The PDK used here is IHP SG13G2 with a modified .lib file: the timing, capacitance and power values were changed, while the .lef, .gds and wire RC files are unchanged. All results below are for the modified .lib, and differ from what the original PDK gives.

### src/rtl/mem_arbiter.sv
// Two-port arbiter/sequencer splitting 16-bit word accesses into big-endian byte cycles.
// Optional macro ARB_RR_EN selects round-robin tie-breaking; default is fixed priority to D.
module mem_arbiter #(
  parameter int ADDR_W = 11
) (
  input  logic              clock,
  input  logic              nrst,
  input  logic              req_f,
  input  logic              req_d,
  input  logic              we_f,
  input  logic              we_d,
  input  logic [ADDR_W-1:0] addr_f,
  input  logic [ADDR_W-1:0] addr_d,
  input  logic [15:0]       wdata_f,
  input  logic [15:0]       wdata_d,
  output logic              ack_f,
  output logic              ack_d,
  output logic [15:0]       rdata_f,
  output logic [15:0]       rdata_d,
  output logic              gnt_f,
  output logic              gnt_d,
  output logic [ADDR_W-1:0] mem_addr,
  output logic [7:0]        mem_wdata,
  output logic              mem_we,
  input  logic [7:0]        mem_rdata
);

  typedef enum logic [1:0] {
    IDLE = 2'd0,
    HI   = 2'd1,
    LO   = 2'd2,
    DONE = 2'd3
  } state_t;

  localparam logic              PORT_F   = 1'b0;
  localparam logic              PORT_D   = 1'b1;
  localparam logic [ADDR_W-1:0] ADDR_ONE = {{(ADDR_W-1){1'b0}}, 1'b1};
  localparam logic [ADDR_W-1:0] ADDR_ZERO = {ADDR_W{1'b0}};

  state_t              state_r, state_s;
  logic                owner_r, owner_s;
  logic                we_r;
  logic [ADDR_W-1:0]   addr_r;
  logic [7:0]          wdata_lo_r;
  logic                take_s, win_s;
  logic                sel_we_s;
  logic [ADDR_W-1:0]   sel_addr_s;
  logic [15:0]         sel_wdata_s;
  logic                gnt_s, ack_f_s, ack_d_s, mem_we_s;
  logic [ADDR_W-1:0]   mem_addr_s;
  logic [7:0]          mem_wdata_s;
`ifdef ARB_RR_EN
  logic                last_r;
`endif

  // Winner selection; only acted upon in IDLE
  always_comb begin
    take_s = req_f | req_d;
`ifdef ARB_RR_EN
    // On a tie the port that was not granted last wins
    if (req_f && req_d) begin
      win_s = ~last_r;
    end else begin
      win_s = req_d;
    end
`else
    win_s = req_d;
`endif
    if (win_s == PORT_D) begin
      sel_we_s    = we_d;
      sel_addr_s  = addr_d;
      sel_wdata_s = wdata_d;
    end else begin
      sel_we_s    = we_f;
      sel_addr_s  = addr_f;
      sel_wdata_s = wdata_f;
    end
  end

  // Next state and next values of the registered memory/handshake outputs
  always_comb begin
    state_s     = state_r;
    owner_s     = owner_r;
    gnt_s       = 1'b0;
    ack_f_s     = 1'b0;
    ack_d_s     = 1'b0;
    mem_we_s    = 1'b0;
    mem_addr_s  = ADDR_ZERO;
    mem_wdata_s = 8'h00;
    case (state_r)
      IDLE: begin
        if (take_s) begin
          state_s     = HI;
          owner_s     = win_s;
          gnt_s       = 1'b1;
          mem_we_s    = sel_we_s;
          mem_addr_s  = sel_addr_s;
          mem_wdata_s = sel_wdata_s[15:8];
        end else begin
          state_s = IDLE;
        end
      end
      HI: begin
        state_s     = LO;
        gnt_s       = 1'b1;
        mem_we_s    = we_r;
        mem_addr_s  = addr_r + ADDR_ONE;
        mem_wdata_s = wdata_lo_r;
      end
      LO: begin
        state_s = DONE;
        gnt_s   = 1'b1;
        ack_f_s = (owner_r == PORT_F);
        ack_d_s = (owner_r == PORT_D);
      end
      DONE: begin
        state_s = IDLE;
      end
      default: begin
        state_s = IDLE;
      end
    endcase
  end

  // FSM state and transaction latch
  always_ff @(posedge clock or negedge nrst) begin
    if (!nrst) begin
      state_r    <= IDLE;
      owner_r    <= PORT_F;
      we_r       <= 1'b0;
      addr_r     <= ADDR_ZERO;
      wdata_lo_r <= 8'h00;
`ifdef ARB_RR_EN
      last_r     <= PORT_F;
`endif
    end else begin
      state_r <= state_s;
      owner_r <= owner_s;
      if (state_r == IDLE && take_s) begin
        we_r       <= sel_we_s;
        addr_r     <= sel_addr_s;
        wdata_lo_r <= sel_wdata_s[7:0];
`ifdef ARB_RR_EN
        last_r     <= win_s;
`endif
      end
    end
  end

  // Registered grant, ack and memory port outputs
  always_ff @(posedge clock or negedge nrst) begin
    if (!nrst) begin
      gnt_f     <= 1'b0;
      gnt_d     <= 1'b0;
      ack_f     <= 1'b0;
      ack_d     <= 1'b0;
      mem_we    <= 1'b0;
      mem_addr  <= ADDR_ZERO;
      mem_wdata <= 8'h00;
    end else begin
      gnt_f     <= gnt_s & (owner_s == PORT_F);
      gnt_d     <= gnt_s & (owner_s == PORT_D);
      ack_f     <= ack_f_s;
      ack_d     <= ack_d_s;
      mem_we    <= mem_we_s;
      mem_addr  <= mem_addr_s;
      mem_wdata <= mem_wdata_s;
    end
  end

  // Read byte capture; writes leave the read word untouched
  always_ff @(posedge clock or negedge nrst) begin
    if (!nrst) begin
      rdata_f <= 16'h0000;
      rdata_d <= 16'h0000;
    end else if (!we_r && state_r == HI) begin
      if (owner_r == PORT_D) rdata_d[15:8] <= mem_rdata;
      else                   rdata_f[15:8] <= mem_rdata;
    end else if (!we_r && state_r == LO) begin
      if (owner_r == PORT_D) rdata_d[7:0] <= mem_rdata;
      else                   rdata_f[7:0] <= mem_rdata;
    end
  end

endmodule

### config.mk
export PLATFORM = ihp-sg13g2
export DESIGN_NAME = mem_arbiter
export DESIGN_NICKNAME = d
export VERILOG_FILES = /design/src/rtl/mem_arbiter.sv
export SDC_FILE = /design/constraint.sdc
export NUM_CORES = 1
export LEC_CHECK = 0
export BUFFER_PORTS_ARGS = -buffer_cell sg13g2_buf_2
export CAP_MARGIN = 30
export CELL_PAD_IN_SITES_DETAIL_PLACEMENT = 0
export CELL_PAD_IN_SITES_GLOBAL_PLACEMENT = 1
export CORE_MARGIN = 20
export CORE_UTILIZATION = 37
export DETAILED_ROUTE_END_ITERATION = 8
export LIB_FILES = /design/modified/sg13g2_stdcell_typ_1p20V_25C.lib
export PLACE_DENSITY = 0.76
export SYNTH_ARGS = -nofsm -noshare
export SYNTH_HDL_FRONTEND = slang
export SYNTH_SLANG_ARGS = --single-unit
### constraint.sdc
create_clock -name clock -period 1.9 [get_ports clock]
set_input_delay 0.095 -clock clock [delete_from_list [all_inputs] [get_ports clock]]
set_output_delay 0.095 -clock clock [all_outputs]
set_load 0.02 [all_outputs]
### ihp-sg13g2_excerpts/config.mk
# Some lines of ihp-sg13g2/config.mk
# A value set with ?= is a default, which the design's own settings replace.
export DONT_USE_CELLS += \
sg13g2_lgcp_1 \
sg13g2_sighold \
sg13g2_slgcp_1 \
sg13g2_dfrbp_2
export MIN_ROUTING_LAYER    ?= Metal2
export MAX_ROUTING_LAYER    ?= Metal5
### ihp-sg13g2_excerpts/tech.lef
# Some lines of ihp-sg13g2/lef/sg13g2_tech.lef
LAYER Metal2
  TYPE ROUTING ;
  DIRECTION VERTICAL ;
  PITCH 0.48 ;
  WIDTH 0.20 ;
END Metal2
LAYER Metal3
  TYPE ROUTING ;
  DIRECTION HORIZONTAL ;
  PITCH 0.42 ;
  WIDTH 0.20 ;
END Metal3
LAYER Metal4
  TYPE ROUTING ;
  DIRECTION VERTICAL ;
  PITCH 0.48 ;
  WIDTH 0.20 ;
END Metal4
LAYER Metal5
  TYPE ROUTING ;
  DIRECTION HORIZONTAL ;
  PITCH 0.42 ;
  WIDTH 0.20 ;
END Metal5
# Some lines of ihp-sg13g2/lef/sg13g2_stdcell.lef
SITE CoreSite
  CLASS CORE ;
  SIZE 0.48 BY 3.78 ;
END CoreSite
### ihp-sg13g2_excerpts/setRC.tcl
# Some lines of ihp-sg13g2/setRC.tcl
# kohm/um and pF/um, for estimates until the routed wires are extracted.
set_layer_rc -layer Metal2 -resistance 2.53519E-03 -capacitance 1.69121E-04
set_layer_rc -layer Metal3 -resistance 1.54329E-03 -capacitance 1.82832E-04
set_layer_rc -layer Metal4 -resistance 6.31424E-04 -capacitance 1.66454E-04
set_layer_rc -layer Metal5 -resistance 6.84051E-04 -capacitance 8.57431E-05
set_wire_rc -signal -resistance 2.07259E-03 -capacitance 1.73072E-04
set_wire_rc -clock -resistance 2.48603E-03 -capacitance 1.44812E-04
### ihp-sg13g2_excerpts/modified/cells.lib
/* modified .lib (not the original values) */
/* An excerpt, not the whole library; the values are the modified ones that the flow read. It holds,
   for a selection of cell families, the type with the most instances after synthesis of run 1. Some
   cells of the worst setup path after layout of run 1 are included. Delay tables are given for some
   arcs of that path, cut to the rows and columns near its slews and loads. Of an arc's conditions,
   only those that set its delay on the path are kept. Further tables are examples, with their first
   few index points only. Everything else is left out. */
/* /design/modified/sg13g2_stdcell_typ_1p20V_25C.lib (modified) */
library (sg13g2_stdcell_typ_1p20V_25C) {
  delay_model : table_lookup;
  capacitive_load_unit (1,pf);
  leakage_power_unit : "1pW";
  time_unit : "1ns";
  voltage_unit : "1V";
  input_threshold_pct_fall : 50;
  input_threshold_pct_rise : 50;
  nom_voltage : 1.2;
  output_threshold_pct_fall : 50;
  output_threshold_pct_rise : 50;
  slew_lower_threshold_pct_fall : 20;
  slew_lower_threshold_pct_rise : 20;
  slew_upper_threshold_pct_fall : 80;
  slew_upper_threshold_pct_rise : 80;
  power_lut_template (POWER_7x7ds1) {
    variable_1 : input_transition_time;
    variable_2 : total_output_net_capacitance;
  }
  lu_table_template (TIMING_DELAY_7x7ds1) {
    variable_1 : input_net_transition;
    variable_2 : total_output_net_capacitance;
  }
  power_lut_template (passive_POWER_7x1ds1) {
    variable_1 : input_transition_time;
  }
  cell (sg13g2_a21o_1) {
    area : 12.7008;
    cell_leakage_power : 251.691;
    pin (X) {
      direction : "output";
      function : "((A1*A2)+B1)";
    }
    pin (A1) {
      direction : "input";
      capacitance : 0.00290781;
    }
    pin (A2) {
      direction : "input";
      capacitance : 0.00300385;
    }
    pin (B1) {
      direction : "input";
      capacitance : 0.00281584;
    }
  }
  cell (sg13g2_a221oi_1) {
    area : 14.5152;
    pin (Y) {
      direction : "output";
      function : "!((A1*A2)+(B1*B2)+C1)";
      timing () {
        related_pin : "C1";
        timing_sense : negative_unate;
        timing_type : combinational;
        when : "(A1 * !A2 * !B1 * !B2)";
        cell_fall (TIMING_DELAY_7x7ds1) {
          index_1 ("0.0966, 0.174");
          index_2 ("0.001, 0.0234, 0.039");
          values ( \
            "0.0607877, 0.149053, 0.194376", \
            "0.0772592, 0.191512, 0.244568" \
          );
        }
      }
    }
    pin (A1) {
      direction : "input";
      capacitance : 0.00317421;
    }
    pin (A2) {
      direction : "input";
      capacitance : 0.00321264;
    }
    pin (B1) {
      direction : "input";
      capacitance : 0.00312925;
    }
    pin (B2) {
      direction : "input";
      capacitance : 0.00323203;
    }
    pin (C1) {
      direction : "input";
      capacitance : 0.00305581;
    }
  }
  cell (sg13g2_and2_1) {
    area : 9.072;
    cell_leakage_power : 137.61;
    pin (X) {
      direction : "output";
      function : "(A*B)";
      timing () {
        related_pin : "A";
        timing_sense : positive_unate;
        timing_type : combinational;
        cell_rise (TIMING_DELAY_7x7ds1) {
          index_1 ("0.0186, 0.0966, 0.174");
          index_2 ("0.001, 0.0234, 0.039");
          values ( \
            "0.0961314, 0.195869, 0.259238", \
            "0.142806, 0.243955, 0.307214", \
            "0.173436, 0.275783, 0.33937" \
          );
        }
      }
    }
    pin (A) {
      direction : "input";
      capacitance : 0.00274596;
    }
    pin (B) {
      direction : "input";
      capacitance : 0.00273901;
    }
  }
  cell (sg13g2_buf_1) {
    area : 7.2576;
    cell_leakage_power : 187.539;
    pin (X) {
      direction : "output";
      function : "A";
      timing () {
        related_pin : "A";
        timing_sense : positive_unate;
        timing_type : combinational;
        cell_rise (TIMING_DELAY_7x7ds1) {
          index_1 ("0.0966, 0.174");
          index_2 ("0.0234, 0.039");
          values ( \
            "0.173104, 0.223735", \
            "0.198104, 0.248638" \
          );
        }
      }
    }
    pin (A) {
      direction : "input";
      capacitance : 0.0024671;
    }
  }
  cell (sg13g2_dfrbpq_1) {
    area : 48.9888;
    cell_leakage_power : 413.518;
    pin (Q) {
      direction : "output";
      function : "IQ";
      timing () {
        related_pin : "CLK";
        timing_sense : non_unate;
        timing_type : rising_edge;
        cell_rise (TIMING_DELAY_7x7ds1) {
          index_1 ("0.0186, 0.0966");
          index_2 ("0.001, 0.0234, 0.039");
          values ( \
            "0.175069, 0.248143, 0.296657", \
            "0.217149, 0.290866, 0.33951" \
          );
        }
      }
    }
    pin (CLK) {
      direction : "input";
      capacitance : 0.0026312;
      internal_power () {
        rise_power (passive_POWER_7x1ds1) {
          index_1 ("0.0186, 0.0966");
          values ( \
            "0.0124829, 0.0120464" \
          );
        }
      }
    }
    pin (D) {
      direction : "input";
      capacitance : 0.00134864;
    }
    pin (RESET_B) {
      direction : "input";
      capacitance : 0.00483233;
    }
    ff (IQ,IQN) {
      clear : "RESET_B'";
      clocked_on : "CLK";
      next_state : "D";
    }
  }
  cell (sg13g2_dlygate4sd3_1) {
    area : 16.3296;
    pin (X) {
      direction : "output";
      function : "A";
      timing () {
        related_pin : "A";
        timing_sense : positive_unate;
        timing_type : combinational;
        cell_fall (TIMING_DELAY_7x7ds1) {
          index_1 ("0.0186, 0.0966, 0.174, 0.3294");
          index_2 ("0.001, 0.0234");
          values ( \
            "0.416359, 0.50698", \
            "0.466407, 0.557001", \
            "0.508333, 0.599", \
            "0.578975, 0.669639" \
          );
        }
      }
    }
    pin (A) {
      direction : "input";
      capacitance : 0.00163691;
    }
  }
  cell (sg13g2_inv_1) {
    area : 5.4432;
    cell_leakage_power : 51.6626;
    pin (Y) {
      direction : "output";
      function : "!(A)";
      timing () {
        related_pin : "A";
        timing_sense : negative_unate;
        timing_type : combinational;
        cell_rise (TIMING_DELAY_7x7ds1) {
          index_1 ("0.0186, 0.0966");
          index_2 ("0.001, 0.0234, 0.039");
          values ( \
            "0.0226212, 0.0933866, 0.140951", \
            "0.0438167, 0.140117, 0.189576" \
          );
        }
      }
    }
    pin (A) {
      direction : "input";
      capacitance : 0.00246601;
    }
  }
  cell (sg13g2_mux2_1) {
    area : 18.144;
    cell_leakage_power : 219.242;
    pin (X) {
      direction : "output";
      function : "(!S*A0)+(S*A1)";
      timing () {
        related_pin : "A0";
        timing_sense : positive_unate;
        timing_type : combinational;
        cell_rise (TIMING_DELAY_7x7ds1) {
          index_1 ("0.0186, 0.0966, 0.174");
          index_2 ("0.001, 0.0234, 0.039");
          values ( \
            "0.119754, 0.2268, 0.294086", \
            "0.173586, 0.281136, 0.348568", \
            "0.210218, 0.319122, 0.386771" \
          );
        }
      }
      internal_power () {
        related_pin : "S";
        rise_power (POWER_7x7ds1) {
          index_1 ("0.0186, 0.0966, 0.174");
          index_2 ("0.001, 0.0234");
          values ( \
            "0.00962138, 0.0100248", \
            "0.00952456, 0.00990753", \
            "0.00949148, 0.00979941" \
          );
        }
      }
    }
    pin (A0) {
      direction : "input";
      capacitance : 0.0025303;
    }
    pin (A1) {
      direction : "input";
      capacitance : 0.002625;
    }
    pin (S) {
      direction : "input";
      capacitance : 0.00459578;
    }
  }
  cell (sg13g2_nand3_1) {
    area : 9.072;
    cell_leakage_power : 141.239;
    pin (Y) {
      direction : "output";
      function : "!(A*B*C)";
      timing () {
        related_pin : "A";
        timing_sense : negative_unate;
        timing_type : combinational;
        cell_rise (TIMING_DELAY_7x7ds1) {
          index_1 ("0.0186, 0.0966");
          index_2 ("0.001, 0.0234");
          values ( \
            "0.0315109, 0.109946", \
            "0.0606319, 0.162813" \
          );
        }
      }
    }
    pin (A) {
      direction : "input";
      capacitance : 0.00221742;
    }
    pin (B) {
      direction : "input";
      capacitance : 0.00231731;
    }
    pin (C) {
      direction : "input";
      capacitance : 0.00229396;
    }
  }
  cell (sg13g2_nor2b_1) {
    area : 9.072;
    cell_leakage_power : 177.151;
    pin (Y) {
      direction : "output";
      function : "!(A+!B_N)";
    }
    pin (A) {
      direction : "input";
      capacitance : 0.00283578;
    }
    pin (B_N) {
      direction : "input";
      capacitance : 0.00219795;
    }
  }
  cell (sg13g2_nor3_1) {
    area : 9.072;
    pin (Y) {
      direction : "output";
      function : "!(A+B+C)";
      timing () {
        related_pin : "C";
        timing_sense : negative_unate;
        timing_type : combinational;
        cell_rise (TIMING_DELAY_7x7ds1) {
          index_1 ("0.0186, 0.0966");
          index_2 ("0.001, 0.0234, 0.039");
          values ( \
            "0.0637652, 0.296847, 0.45532", \
            "0.0927165, 0.330971, 0.490065" \
          );
        }
      }
    }
    pin (A) {
      direction : "input";
      capacitance : 0.00292065;
    }
    pin (B) {
      direction : "input";
      capacitance : 0.00293159;
    }
    pin (C) {
      direction : "input";
      capacitance : 0.0028118;
    }
  }
  cell (sg13g2_o21ai_1) {
    area : 9.072;
    cell_leakage_power : 139.304;
    pin (Y) {
      direction : "output";
      function : "!((A1+A2)*B1)";
      timing () {
        related_pin : "A1";
        timing_sense : negative_unate;
        timing_type : combinational;
        cell_rise (TIMING_DELAY_7x7ds1) {
          index_1 ("0.0186, 0.0966, 0.174");
          index_2 ("0.001, 0.0234, 0.039");
          values ( \
            "0.0802098, 0.268352, 0.397181", \
            "0.114418, 0.307238, 0.436406", \
            "0.136661, 0.340518, 0.470159" \
          );
        }
      }
      internal_power () {
        related_pin : "B1";
        rise_power (POWER_7x7ds1) {
          index_1 ("0.0186, 0.0966, 0.174");
          index_2 ("0.001, 0.0234");
          values ( \
            "0.00148448, 0.00193465", \
            "0.00135005, 0.00172776", \
            "0.00148002, 0.00160096" \
          );
        }
      }
    }
    pin (A1) {
      direction : "input";
      capacitance : 0.00350641;
    }
    pin (A2) {
      direction : "input";
      capacitance : 0.00347422;
    }
    pin (B1) {
      direction : "input";
      capacitance : 0.00333802;
    }
  }
  cell (sg13g2_or2_1) {
    area : 9.072;
    cell_leakage_power : 132.129;
    pin (X) {
      direction : "output";
      function : "(A+B)";
      timing () {
        related_pin : "A";
        timing_sense : positive_unate;
        timing_type : combinational;
        cell_rise (TIMING_DELAY_7x7ds1) {
          index_1 ("0.0186, 0.0966, 0.174");
          index_2 ("0.001, 0.0234");
          values ( \
            "0.0586214, 0.127235", \
            "0.0972716, 0.166429", \
            "0.122197, 0.192259" \
          );
        }
      }
    }
    pin (A) {
      direction : "input";
      capacitance : 0.00271563;
    }
    pin (B) {
      direction : "input";
      capacitance : 0.00252683;
    }
  }
  cell (sg13g2_xnor2_1) {
    area : 14.5152;
    cell_leakage_power : 212.296;
    pin (Y) {
      direction : "output";
      function : "!(A^B)";
      timing () {
        related_pin : "A";
        timing_sense : non_unate;
        timing_type : combinational;
        cell_rise (TIMING_DELAY_7x7ds1) {
          index_1 ("0.0186, 0.0966, 0.174");
          index_2 ("0.001, 0.0234, 0.039");
          values ( \
            "0.104984, 0.359781, 0.53335", \
            "0.15814, 0.421865, 0.596136", \
            "0.191161, 0.475488, 0.651265" \
          );
        }
      }
    }
    pin (A) {
      direction : "input";
      capacitance : 0.00539692;
    }
    pin (B) {
      direction : "input";
      capacitance : 0.00488478;
    }
  }
}
(results with the modified .lib)
Use of the excerpt's cells after synthesis of run 1:

Instances and area
* dfrbpq_1: number 79, total area 3870.1 µm²
* mux2_1: number 59, total area 1070.5 µm²
* o21ai_1: number 18, total area 163.3 µm²
* nand3_1: number 15, total area 136.1 µm²
* nor2b_1: number 13, total area 117.9 µm²
* inv_1: number 13, total area 70.8 µm²
* a21o_1: number 11, total area 139.7 µm²
* buf_1: number 10, total area 72.6 µm²
* a221oi_1: number 8, total area 116.1 µm²
* nor3_1: number 8, total area 72.6 µm²
* xnor2_1: number 4, total area 58.1 µm²
* and2_1: number 4, total area 36.3 µm²
* or2_1: number 2, total area 18.1 µm²
* types not in the excerpt (14): number 54, total area 622.3 µm²
* total: number 298, total area 6564.5 µm²

Cell delays on the worst setup path of the routed design of run 1:

Loads are pin plus wire capacitance. Wire resistance can move a delay away from a plain table lookup.

* path kind: reg-to-reg
* launch clock arrival: 0.3975 ns

Arcs
* dfrbpq_1: arc CLK->Q, edge in and out rise->rise, wire delay to the input 0.0000 ns, slew at the input 0.0398 ns, fanout 7, load capacitance 0.0234 pF, arc delay 0.2596 ns, arrival at the output 0.6571 ns
* buf_1: arc A->X, edge in and out rise->rise, wire delay to the input 0.0001 ns, slew at the input 0.1130 ns, fanout 6, load capacitance 0.0324 pF, arc delay 0.2072 ns, arrival at the output 0.8644 ns
* buf_1: arc A->X, edge in and out rise->rise, wire delay to the input 0.0007 ns, slew at the input 0.1600 ns, fanout 8, load capacitance 0.0339 pF, arc delay 0.2273 ns, arrival at the output 1.0924 ns
* a221oi_1: arc C1->Y, edge in and out rise->fall, wire delay to the input 0.0003 ns, slew at the input 0.1672 ns, fanout 1, load capacitance 0.0032 pF, arc delay 0.0867 ns, arrival at the output 1.1793 ns
* dlygate4sd3_1: arc A->X, edge in and out fall->fall, wire delay to the input 0.0000 ns, slew at the input 0.1070 ns, fanout 1, load capacitance 0.0042 pF, arc delay 0.4849 ns, arrival at the output 1.6643 ns
* nor3_1: arc C->Y, edge in and out fall->rise, wire delay to the input 0.0000 ns, slew at the input 0.0466 ns, fanout 1, load capacitance 0.0021 pF, arc delay 0.0858 ns, arrival at the output 1.7501 ns

* arrival: 1.7501 ns
* required time: 2.1499 ns
* path slack: 0.3998 ns

(results with the modified .lib)
==> impl_metrics.ini, run 1 <==
[run_status]
status = finished with violations
violations = max-fanout violations

[place]
hpwlAfterDp_um = 11000
finalWeightedCongestion = 0.577
port_buffers = 123
dp_cells = 437
post-place-ws_ns = 0.453

[synth]
synth_area_leader_cell = dfrbpq_1
syn_area_per_cell_um2 = 22.0
synth.distinct_cells = 27
syn_area_um2 = 6560
ys_seq_area_frac = 0.590
synth_area_leaders = dfrbpq_1 59%, mux2_1 16%, o21ai_1 2.5%, a21o_1 2.1%, nand3_1 2.1%
synth-seq-cells = 79
synthCells = 298
yosys_warnings = 1
netlist.area_leader.share = 0.590
synthFlopType = dfrbpq_1
syn_nets = 366

[drt]
drt_iter0_drc = 94
drc = 0
ant_nets = 0
routed_wl_um = 14100
metal2_length_um = 6930
vias = 2769
wire_per_inst_um = 29.5
vias_per_cell = 5.79
wl_metal3_um = 7100
drt-pass1-iter-count = 4
dr_wl_metal4_um = 59

[clock_network]
clock-sinks = 79
htreeDepth = 4
cts_buffer_depth = 2
insertion_delay_ns = 0.40
clk_pin_slew_worst_paths_ns = 0.04
cts_root_buffer = buf_4
cts_tree = built
cts_buffers = 17

[floorplanning]
taps = 0
die_x_um = 173
floorplan.initialDensity = 0.384
num_io_pins = 124
die_area_um2 = 30000
core_um2 = 17100
die_h_um = 173
row_count = 34

[setup_path]
crit_type = flip-flop to flip-flop
endpoint_kind = flip-flop
critPathRequiredTime_ns = 2.15
path_common_cell = buf_1
rr_startpoint = state_r[0]
critPathLaunchType = flip-flop
reg2reg_slack_ns = 0.40
critPathMaxStageDelay_ns = 0.48
cp.arrival_ns = 1.75
cp_slowest_cell = dlygate4sd3_1
cp_max_fo = 8
reg2reg_depth = 5
crit_chain = buf_1, buf_1, a221oi_1, dlygate4sd3_1, nor3_1
timing.rr.end = mem_wdata[3]

[timing]
min_period_ns = 1.50
finalClockSkew_ns = 0.00318
setup_tns_ns = 0
rsz0062_at_grt = no
slew_headroom = 0.825
fanout_violations = 1
whs_ns = 0.0166
layout_setup_ws_ns = 0.400
tightest_slew_ns = 0.439
hold_violations = 0
slew_viol_final = 0
setup_violations = 0
max_freq_mhz = 667
fin_crit_sh = 0.790

[cells_and_area]
final_cells = 478
n_antenna_cell = 0
drive_gt1_frac = 0.297
area_delta_synth_final_pct = 29.0
nNetsFinal = 547

[global_route]
grtUsagemetal3 = 0.115
grtUsagemetal2 = 0.143
grt_pass1_wl_um = 21400
grt_pass1_vias = 3112
grt_max_degree = 17
grt_overflow = 0
antenna_found_initial = 0
busiest_layer = Metal2
groute.usage.overall = 0.0638
use_metal4 = 0

[min_path]
whs_path_depth = 3
hold_class = input port to flip-flop
min_to = mem_wdata[0]
worstHoldStart = wdata_d[8]

[job]
cap_violations = 0

[power]
power.density_nw_per_um2 = 929
peakVddDrop_mv = 17.2
p_leak_nw = 921
-- layout make-up --
type,instances,area (um2)
inverter,13,70.8
clock buffer,18,401
multi-input combinational,185,2370
fill,953,8620
sequential,79,3870
timing repair buffer,183,1760
-- cell usage in the layout (no fill, tap or decap), types with 2 or more instances in the layout --
cell	netlist	final
o21ai_1	18	18
a21oi_1	3	3
or2_1	2	2
nand4_1	9	9
dlygate4sd3_1	0	23
buf_8	3	16
and2_1	4	4
nand2_1	10	10
buf_1	10	37
buf_2	6	124
a221oi_1	8	8
and4_1	2	2
dfrbpq_1	79	79
nor3_1	8	8
nand3b_1	9	9
nor2b_1	13	13
nand2b_1	3	3
mux2_1	59	59
xnor2_1	4	4
nor2_1	4	4
nand3_1	15	15
inv_1	13	13
a21o_1	11	11
-- synthesized netlist by cell type, types with 6 or more instances --
| library cell | number |
|---|---|
| dfrbpq_1 | 79 |
| mux2_1 | 59 |
| o21ai_1 | 18 |
| nand3_1 | 15 |
| inv_1 | 13 |
| nor2b_1 | 13 |
| a21o_1 | 11 |
| buf_1 | 10 |
| nand2_1 | 10 |
| nand3b_1 | 9 |
| nand4_1 | 9 |
| a221oi_1 | 8 |
| nor3_1 | 8 |
| buf_2 | 6 |
-- state kept, by name, summed over array words and instances (netlist names), 2 cells and up --
name and count:
rdata_d 16, rdata_f 16, addr_r 11, mem_addr 11, mem_wdata 8, wdata_lo_r 8
state_r 2
-- where the power goes --
group	switching, mW	internal [mW]
sequential	0.293	3.78
combinational	1.01	1.33
clock	0.407	1.04
total	1.71	6.16
-- stage by stage --
stage	instance area (um2)	utilization	total power [mW]
finish	8470	0.496	7.87
global route	8470	0.496	8.21
CTS	8450	0.495	7.94
detailed placement	7690	0.450	6.38
global placement	7690	0.450	6.34
floorplan	6560	-	5.48
-- critical path: cells and delay by family, from the launching register on --
family | cells | cell delay [ns]
AOI/OAI and AO/OA | 1 | 0.09
DFF | 1 | 0.26
and+or+nand+nor | 1 | 0.09
buffers and inverters | 3 | 0.92
-- cell families (layout without fill, tap and decap cells) --
kind of cell	count (synthesis)	count (layout)	synth area share
multiplexers	59	59	0.163
buffers and inverters	34	214	0.0500
AO/OA/AOI/OAI	40	40	0.0680
AND/OR/NAND/NOR	82	82	0.121
XOR/XNOR	4	4	0.00884
flip-flops	79	79	0.590
-- timing repair --
| action | CTS | global route |
|---|---|---|
| endpoints found under the hold margin | 43 | 1 |
| setup buffers | 0 | 0 |
| hold buffers | 22 | 1 |
| gates resized for setup | 0 | 0 |
| setup endpoints to repair | 0 | 0 |
-- worst max-delay path by stage --
| stage | startpoint | endpoint | slack, ns | cells past startpoint |
|---|---|---|---|---|
| floorplan | req_d | we_r | 0.84 | 7 |
| global placement | state_r[1] | wdata_lo_r[5] | 0.51 | 5 |
| detailed placement | state_r[0] | rdata_f[9] | 0.45 | 3 |
| CTS | state_r[0] | mem_wdata[3] | 0.39 | 5 |
| global route | state_r[0] | mem_wdata[3] | 0.28 | 5 |
| finish | state_r[0] | mem_wdata[3] | 0.40 | 5 |
-- metal layers --
metal | part of all wire | vias to the layer above
Metal1 | - | 1484
Metal2 | 0.49 | 1267
Metal3 | 0.50 | 18
Metal4 | 0.0042 | 0
Metal5 | 0 | -
No activity file was read; power rests on OpenSTA's default activity.
==> inputs of run 2 (changes only) <==
==> constraint.sdc (replaced) <==
create_clock -name clock -period 1.5 [get_ports clock]
set_input_delay 0.075 -clock clock [delete_from_list [all_inputs] [get_ports clock]]
set_output_delay 0.075 -clock clock [all_outputs]
set_load 0.02 [all_outputs]
(results with the modified .lib)
==> run 2 against run 1 <==
  * The run still ends with max-fanout violations unresolved
  * Total power increased by 28%
  * Design area is 1.5% higher
  * Sequential share of layout area is 0.67 points lower
  * Global-route usage barely moved
  * Critical path depth up 2
  * Count of clock-buffer cells in the layout unchanged
  * Sequential cell count unchanged
  * Critical path type is now input port to flip-flop
  * Critical endpoint is now mem_wdata[6]
==> impl_metrics.ini, run 2 (synthesis results as in run 1) <==
[drt]
vias = 2850
vias_per_cell = 5.84
ant_nets = 0
drt-pass1-iter-count = 4
drt_iter0_drc = 58
drc = 0
routed_wl_um = 14100
wire_per_inst_um = 29.0

[place]
place_area_um2 = 7760
port_buffers = 123
dp_cells = 444
post-place-ws_ns = 0.163
finalWeightedCongestion = 0.585
hpwlAfterDp_um = 11100

[clock_network]
cts_tree = built
cts_buffer_depth = 2
clock-sinks = 79
insertion_delay_ns = 0.41
cts_buffers = 17
cts_root_buffer = buf_4
htreeDepth = 4
clk_pin_slew_worst_paths_ns = 0.04

[timing]
setup_violations = 0
finalClockSkew_ns = 0.00440
min_period_ns = 1.43
fanout_violations = 1
max_freq_mhz = 701
rsz0062_at_grt = no
hold_violations = 0
slew_viol_final = 0
layout_setup_ws_ns = 0.0742
fin_crit_sh = 0.951
whs_ns = 0.0422
tightest_slew_ns = 0.315
setup_tns_ns = 0
slew_headroom = 0.874

[floorplanning]
die_x_um = 173
die_area_um2 = 30000
row_count = 34
taps = 0
floorplan.initialDensity = 0.384
die_h_um = 173
num_io_pins = 124
core_um2 = 17100

[global_route]
grt_overflow = 0
grt_pass1_wl_um = 21700
groute.usage.overall = 0.0639
grt_max_degree = 17
antenna_found_initial = 0
grt_pass1_vias = 3210

[cells_and_area]
top_regs = rdata_d (16), rdata_f (16)
n_fill_cell = 938
area_delta_synth_final_pct = 30.9
n_antenna_cell = 0
drive_gt1_frac = 0.307
final_common_cell = buf_2
design_area_um2 = 8590
finish.utilization = 0.503
layout_common_cells = 130 x buf_2, 79 x dfrbpq_1, 59 x mux2_1, 36 x buf_1, 26 x dlygate4sd3_1
nNetsFinal = 557
final_cells = 488

[setup_path]
cp_max_fo = 6
critPathMaxStageDelay_ns = 0.47
endpoint_kind = flip-flop
cp_slowest_cell = dlygate4sd3_1
crit_chain = dlygate4sd3_1, buf_2, nor2b_2, buf_2, a221oi_1, nor3_1, dlygate4sd3_1
crit_type = input port to flip-flop
critPathRequiredTime_ns = 1.77
critPathLaunchType = input port
cp.arrival_ns = 1.70

[power]
p_leak_nw = 915
power.density_nw_per_um2 = 1170
total_power_mw = 10.1
peakVddDrop_mv = 5.96

[min_path]
hold_class = input port to flip-flop

[run_status]
violations = max-fanout violations
status = finished with violations

[job]
cap_violations = 0
-- run 2: changes by cell type in the layout (fill, tap and decap cells not counted) --
| cell | change |
|---|---|
| buf_1 | -1 |
| buf_2 | +6 |
| buf_4 | +2 |
| dlygate4sd3_1 | +3 |
-- run 2: what timing repair did --
| item | in CTS | in global routing |
|---|---|---|
| setup buffers | 0 | 0 |
| gates resized for setup | 0 | 4 |
| hold endpoints to repair | 45 | 0 |
| setup endpoints to repair | 0 | 5 |
| hold buffers | 26 | 0 |
-- run 2: path summary, 6_finish.rpt --
kind,startpoint,endpoint,slack [ns],cells past startpoint
min in group asynchronous,nrst,rdata_d[2],0.36,2
hold reg to reg,wdata_lo_r[2],mem_wdata[2],0.35,2
hold / removal,addr_d[9],addr_r[9],0.04,4
setup / recovery,req_f,mem_wdata[6],0.07,7
setup reg to reg,state_r[0],mem_wdata[6],0.12,5
max in group asynchronous,nrst,mem_wdata[3],0.43,5
-- run 2: routing by layer --
layer   track usage  wire length [um]  vias up
Metal1            -                 -     1506
Metal2        0.141              6740     1313
Metal5            0                15        -
Metal3        0.117              7280       28
Metal4            0               107        3
-- run 2: worst max-delay path: cells and delay by family --
kind | cells | cell delay [ns]
and+or+nand+nor | 2 | 0.35
buffers and inverters | 4 | 1.17
AOI/OAI and AO/OA | 1 | 0.10
-- run 2: area by class of cell --
class                      instances  area [um2]  share of cell area
sequential                        79        3870               0.450
multi-input combinational        185        2370               0.275
timing repair buffer             193        1890               0.219
clock buffer                      18         401              0.0467
inverter                          13        70.8             0.00823
-- run 2: report_power, final --
group	total, mW	switching, mW	internal, mW
Combinational	3.05	1.30	1.75
Sequential	5.16	0.372	4.79
Clock	1.86	0.531	1.32
==> inputs of run 3 (changes only) <==
--- a/config.mk
+++ b/config.mk
@@ -9,7 +9,6 @@
 export CAP_MARGIN = 30
 export CELL_PAD_IN_SITES_DETAIL_PLACEMENT = 0
 export CELL_PAD_IN_SITES_GLOBAL_PLACEMENT = 1
-export CORE_MARGIN = 20
 export CORE_UTILIZATION = 37
 export DETAILED_ROUTE_END_ITERATION = 8
 export LIB_FILES = /design/modified/sg13g2_stdcell_typ_1p20V_25C.lib
(results with the modified .lib)
==> run 3 against run 2 <==
  * The flow still finishes with violations (max-fanout violations)
  * Die area down 5.7%
  * Worst setup slack better by 0.042 ns
  * Combinational power up 2%
  * Non-clock buffer count up 4
  * Clock skew up 0.0014 ns
==> impl_metrics.ini, run 3 (synthesis results as in run 1) <==
[run_status]
status = finished with violations
violations = max-fanout violations

[min_path]
hold_class = input port to flip-flop
worstHoldStart = req_d
whs_path_depth = 4
min_to = mem_addr[0]

[setup_path]
cp.arrival_ns = 1.63
reg2reg_slack_ns = 0.12
crit_chain = buf_8, buf_2, a221oi_1, dlygate4sd3_1, nor3_1
endpoint_kind = flip-flop
rr_startpoint = state_r[0]
crit_family = buffers and inverters
crit_type = flip-flop to flip-flop
critPathLaunchType = flip-flop
critPathMaxStageDelay_ns = 0.49
cp_slowest_cell = dlygate4sd3_1
critPathRequiredTime_ns = 1.75
cp_max_fo = 8
reg2reg_depth = 5
timing.rr.end = mem_wdata[0]
cp_num_buf_inv = 3

[power]
peakVddDrop_mv = 10.1
internal_power_mw = 7.93
p_leak_nw = 906
p_seq_frac = 0.511
power.density_nw_per_um2 = 1170
p_comb_frac = 0.306
switchingPower_mw = 2.20
clock_power_share = 0.182
swShare = 0.217

[clock_network]
insertion_delay_ns = 0.40
cts_buffers = 17
htreeDepth = 4
cts_buffer_depth = 2
cts_root_buffer = buf_4
clk_pin_slew_worst_paths_ns = 0.04
cts_tree = built
clock-sinks = 79

[drt]
dr_wl_metal4_um = 53
drt_iter0_drc = 128
routed_wl_um = 13900
ant_nets = 0
vias_per_cell = 5.66
vias = 2783
wl_metal3_um = 6930
wire_per_inst_um = 28.2
drc = 0
drt-pass1-iter-count = 4
metal2_length_um = 6910

[cells_and_area]
nNetsFinal = 561
layout_common_cells = 129 x buf_2, 79 x dfrbpq_1, 59 x mux2_1, 40 x buf_1, 26 x dlygate4sd3_1
drive_gt1_frac = 0.305
final_common_cell = buf_2
top_regs = rdata_d (16), rdata_f (16)
n_antenna_cell = 0
area_delta_synth_final_pct = 31.7
finish.utilization = 0.508

[job]
cap_violations = 0

[floorplanning]
die_x_um = 168
floorplan.initialDensity = 0.386
num_io_pins = 124
taps = 0
row_count = 34
core_um2 = 17000
die_area_um2 = 28300
die_h_um = 168

[timing]
fin_crit_sh = 0.922
tightest_slew_ns = 0.304
finalClockSkew_ns = 0.00579
setup_violations = 0
setup_tns_ns = 0
rsz0062_at_grt = no
slew_headroom = 0.879
fanout_violations = 1
slew_viol_final = 0
min_period_ns = 1.38
hold_violations = 0
max_freq_mhz = 723

[place]
port_buffers = 123
hpwlAfterDp_um = 10800
finalWeightedCongestion = 0.559

[global_route]
grt_max_degree = 17
groute.usage.overall = 0.0678
grt_pass1_wl_um = 21600
antenna_found_initial = 0
grt_pass1_vias = 3125
grt_overflow = 0
==> run 3: worst max path at each step <==
stage,from,endpoint,depth (start not counted),slack [ns]
finish,state_r[0],mem_wdata[0],5,0.12
detailed placement,addr_r[0],mem_addr[5],4,0.24
floorplan,state_r[1],we_r,5,0.44
global route,state_r[0],mem_wdata[0],5,0.002
CTS,state_r[0],mem_wdata[4],5,0.02
global placement,state_r[0],rdata_d[9],4,0.28
==> run 3: layer usage <==
metal	GRT usage	up-vias	share of wire
Metal5	0	-	0
Metal4	0	0	0.0038
Metal3	0.119	12	0.50
Metal2	0.156	1262	0.50
Metal1	-	1509	-
==> run 3: power by group through the flow <==
stage	sequential, mW	combinational [mW]	clock [mW]
CTS	5.18	3.09	1.89
floorplan	5.49	1.45	0
detailed placement	5.21	2.90	0
global route	5.26	3.35	1.97
global placement	5.20	2.88	0
finish	5.18	3.10	1.85
==> run 3: layout make-up <==
| cell class | count | area, um2 |
|---|---|---|
| Clock buffer | 18 | 401 |
| Fill cell | 936 | 8380 |
| Inverter | 13 | 70.8 |
| Multi-Input combinational cell | 185 | 2370 |
| Sequential cell | 79 | 3870 |
| Timing Repair Buffer | 197 | 1940 |
==> run 3: stage by stage <==
stage               std cells  power, mW  hold WS (ns)  worst slack [ns]  cell area (um2)
floorplan                 298       6.94         0.184             0.444             6560
global placement          447       8.07         0.317             0.283             7780
detailed placement        447       8.11         0.315             0.238             7780
CTS                       491       10.2        0.0392            0.0194             8600
global route              492       10.6        0.0314           0.00165             8650
finish                    492       10.1        0.0533             0.117             8650
==> run 3: timing repair <==
item / in CTS / in global routing
endpoints found under the setup margin: 0 / 8
hold endpoints to repair: 42 / 0
setup buffers: 0 / 1
gates resized for setup: 0 / 4
hold buffers: 26 / 0
==> run 3: worst register-to-register path: cells and delay by family (launching register included) <==
family                 cells  stage delay [ns]
AOI/OAI and AO/OA          1             0.07
and+or+nand+nor            1             0.11
buffers and inverters      3             0.76
DFF                        1             0.29
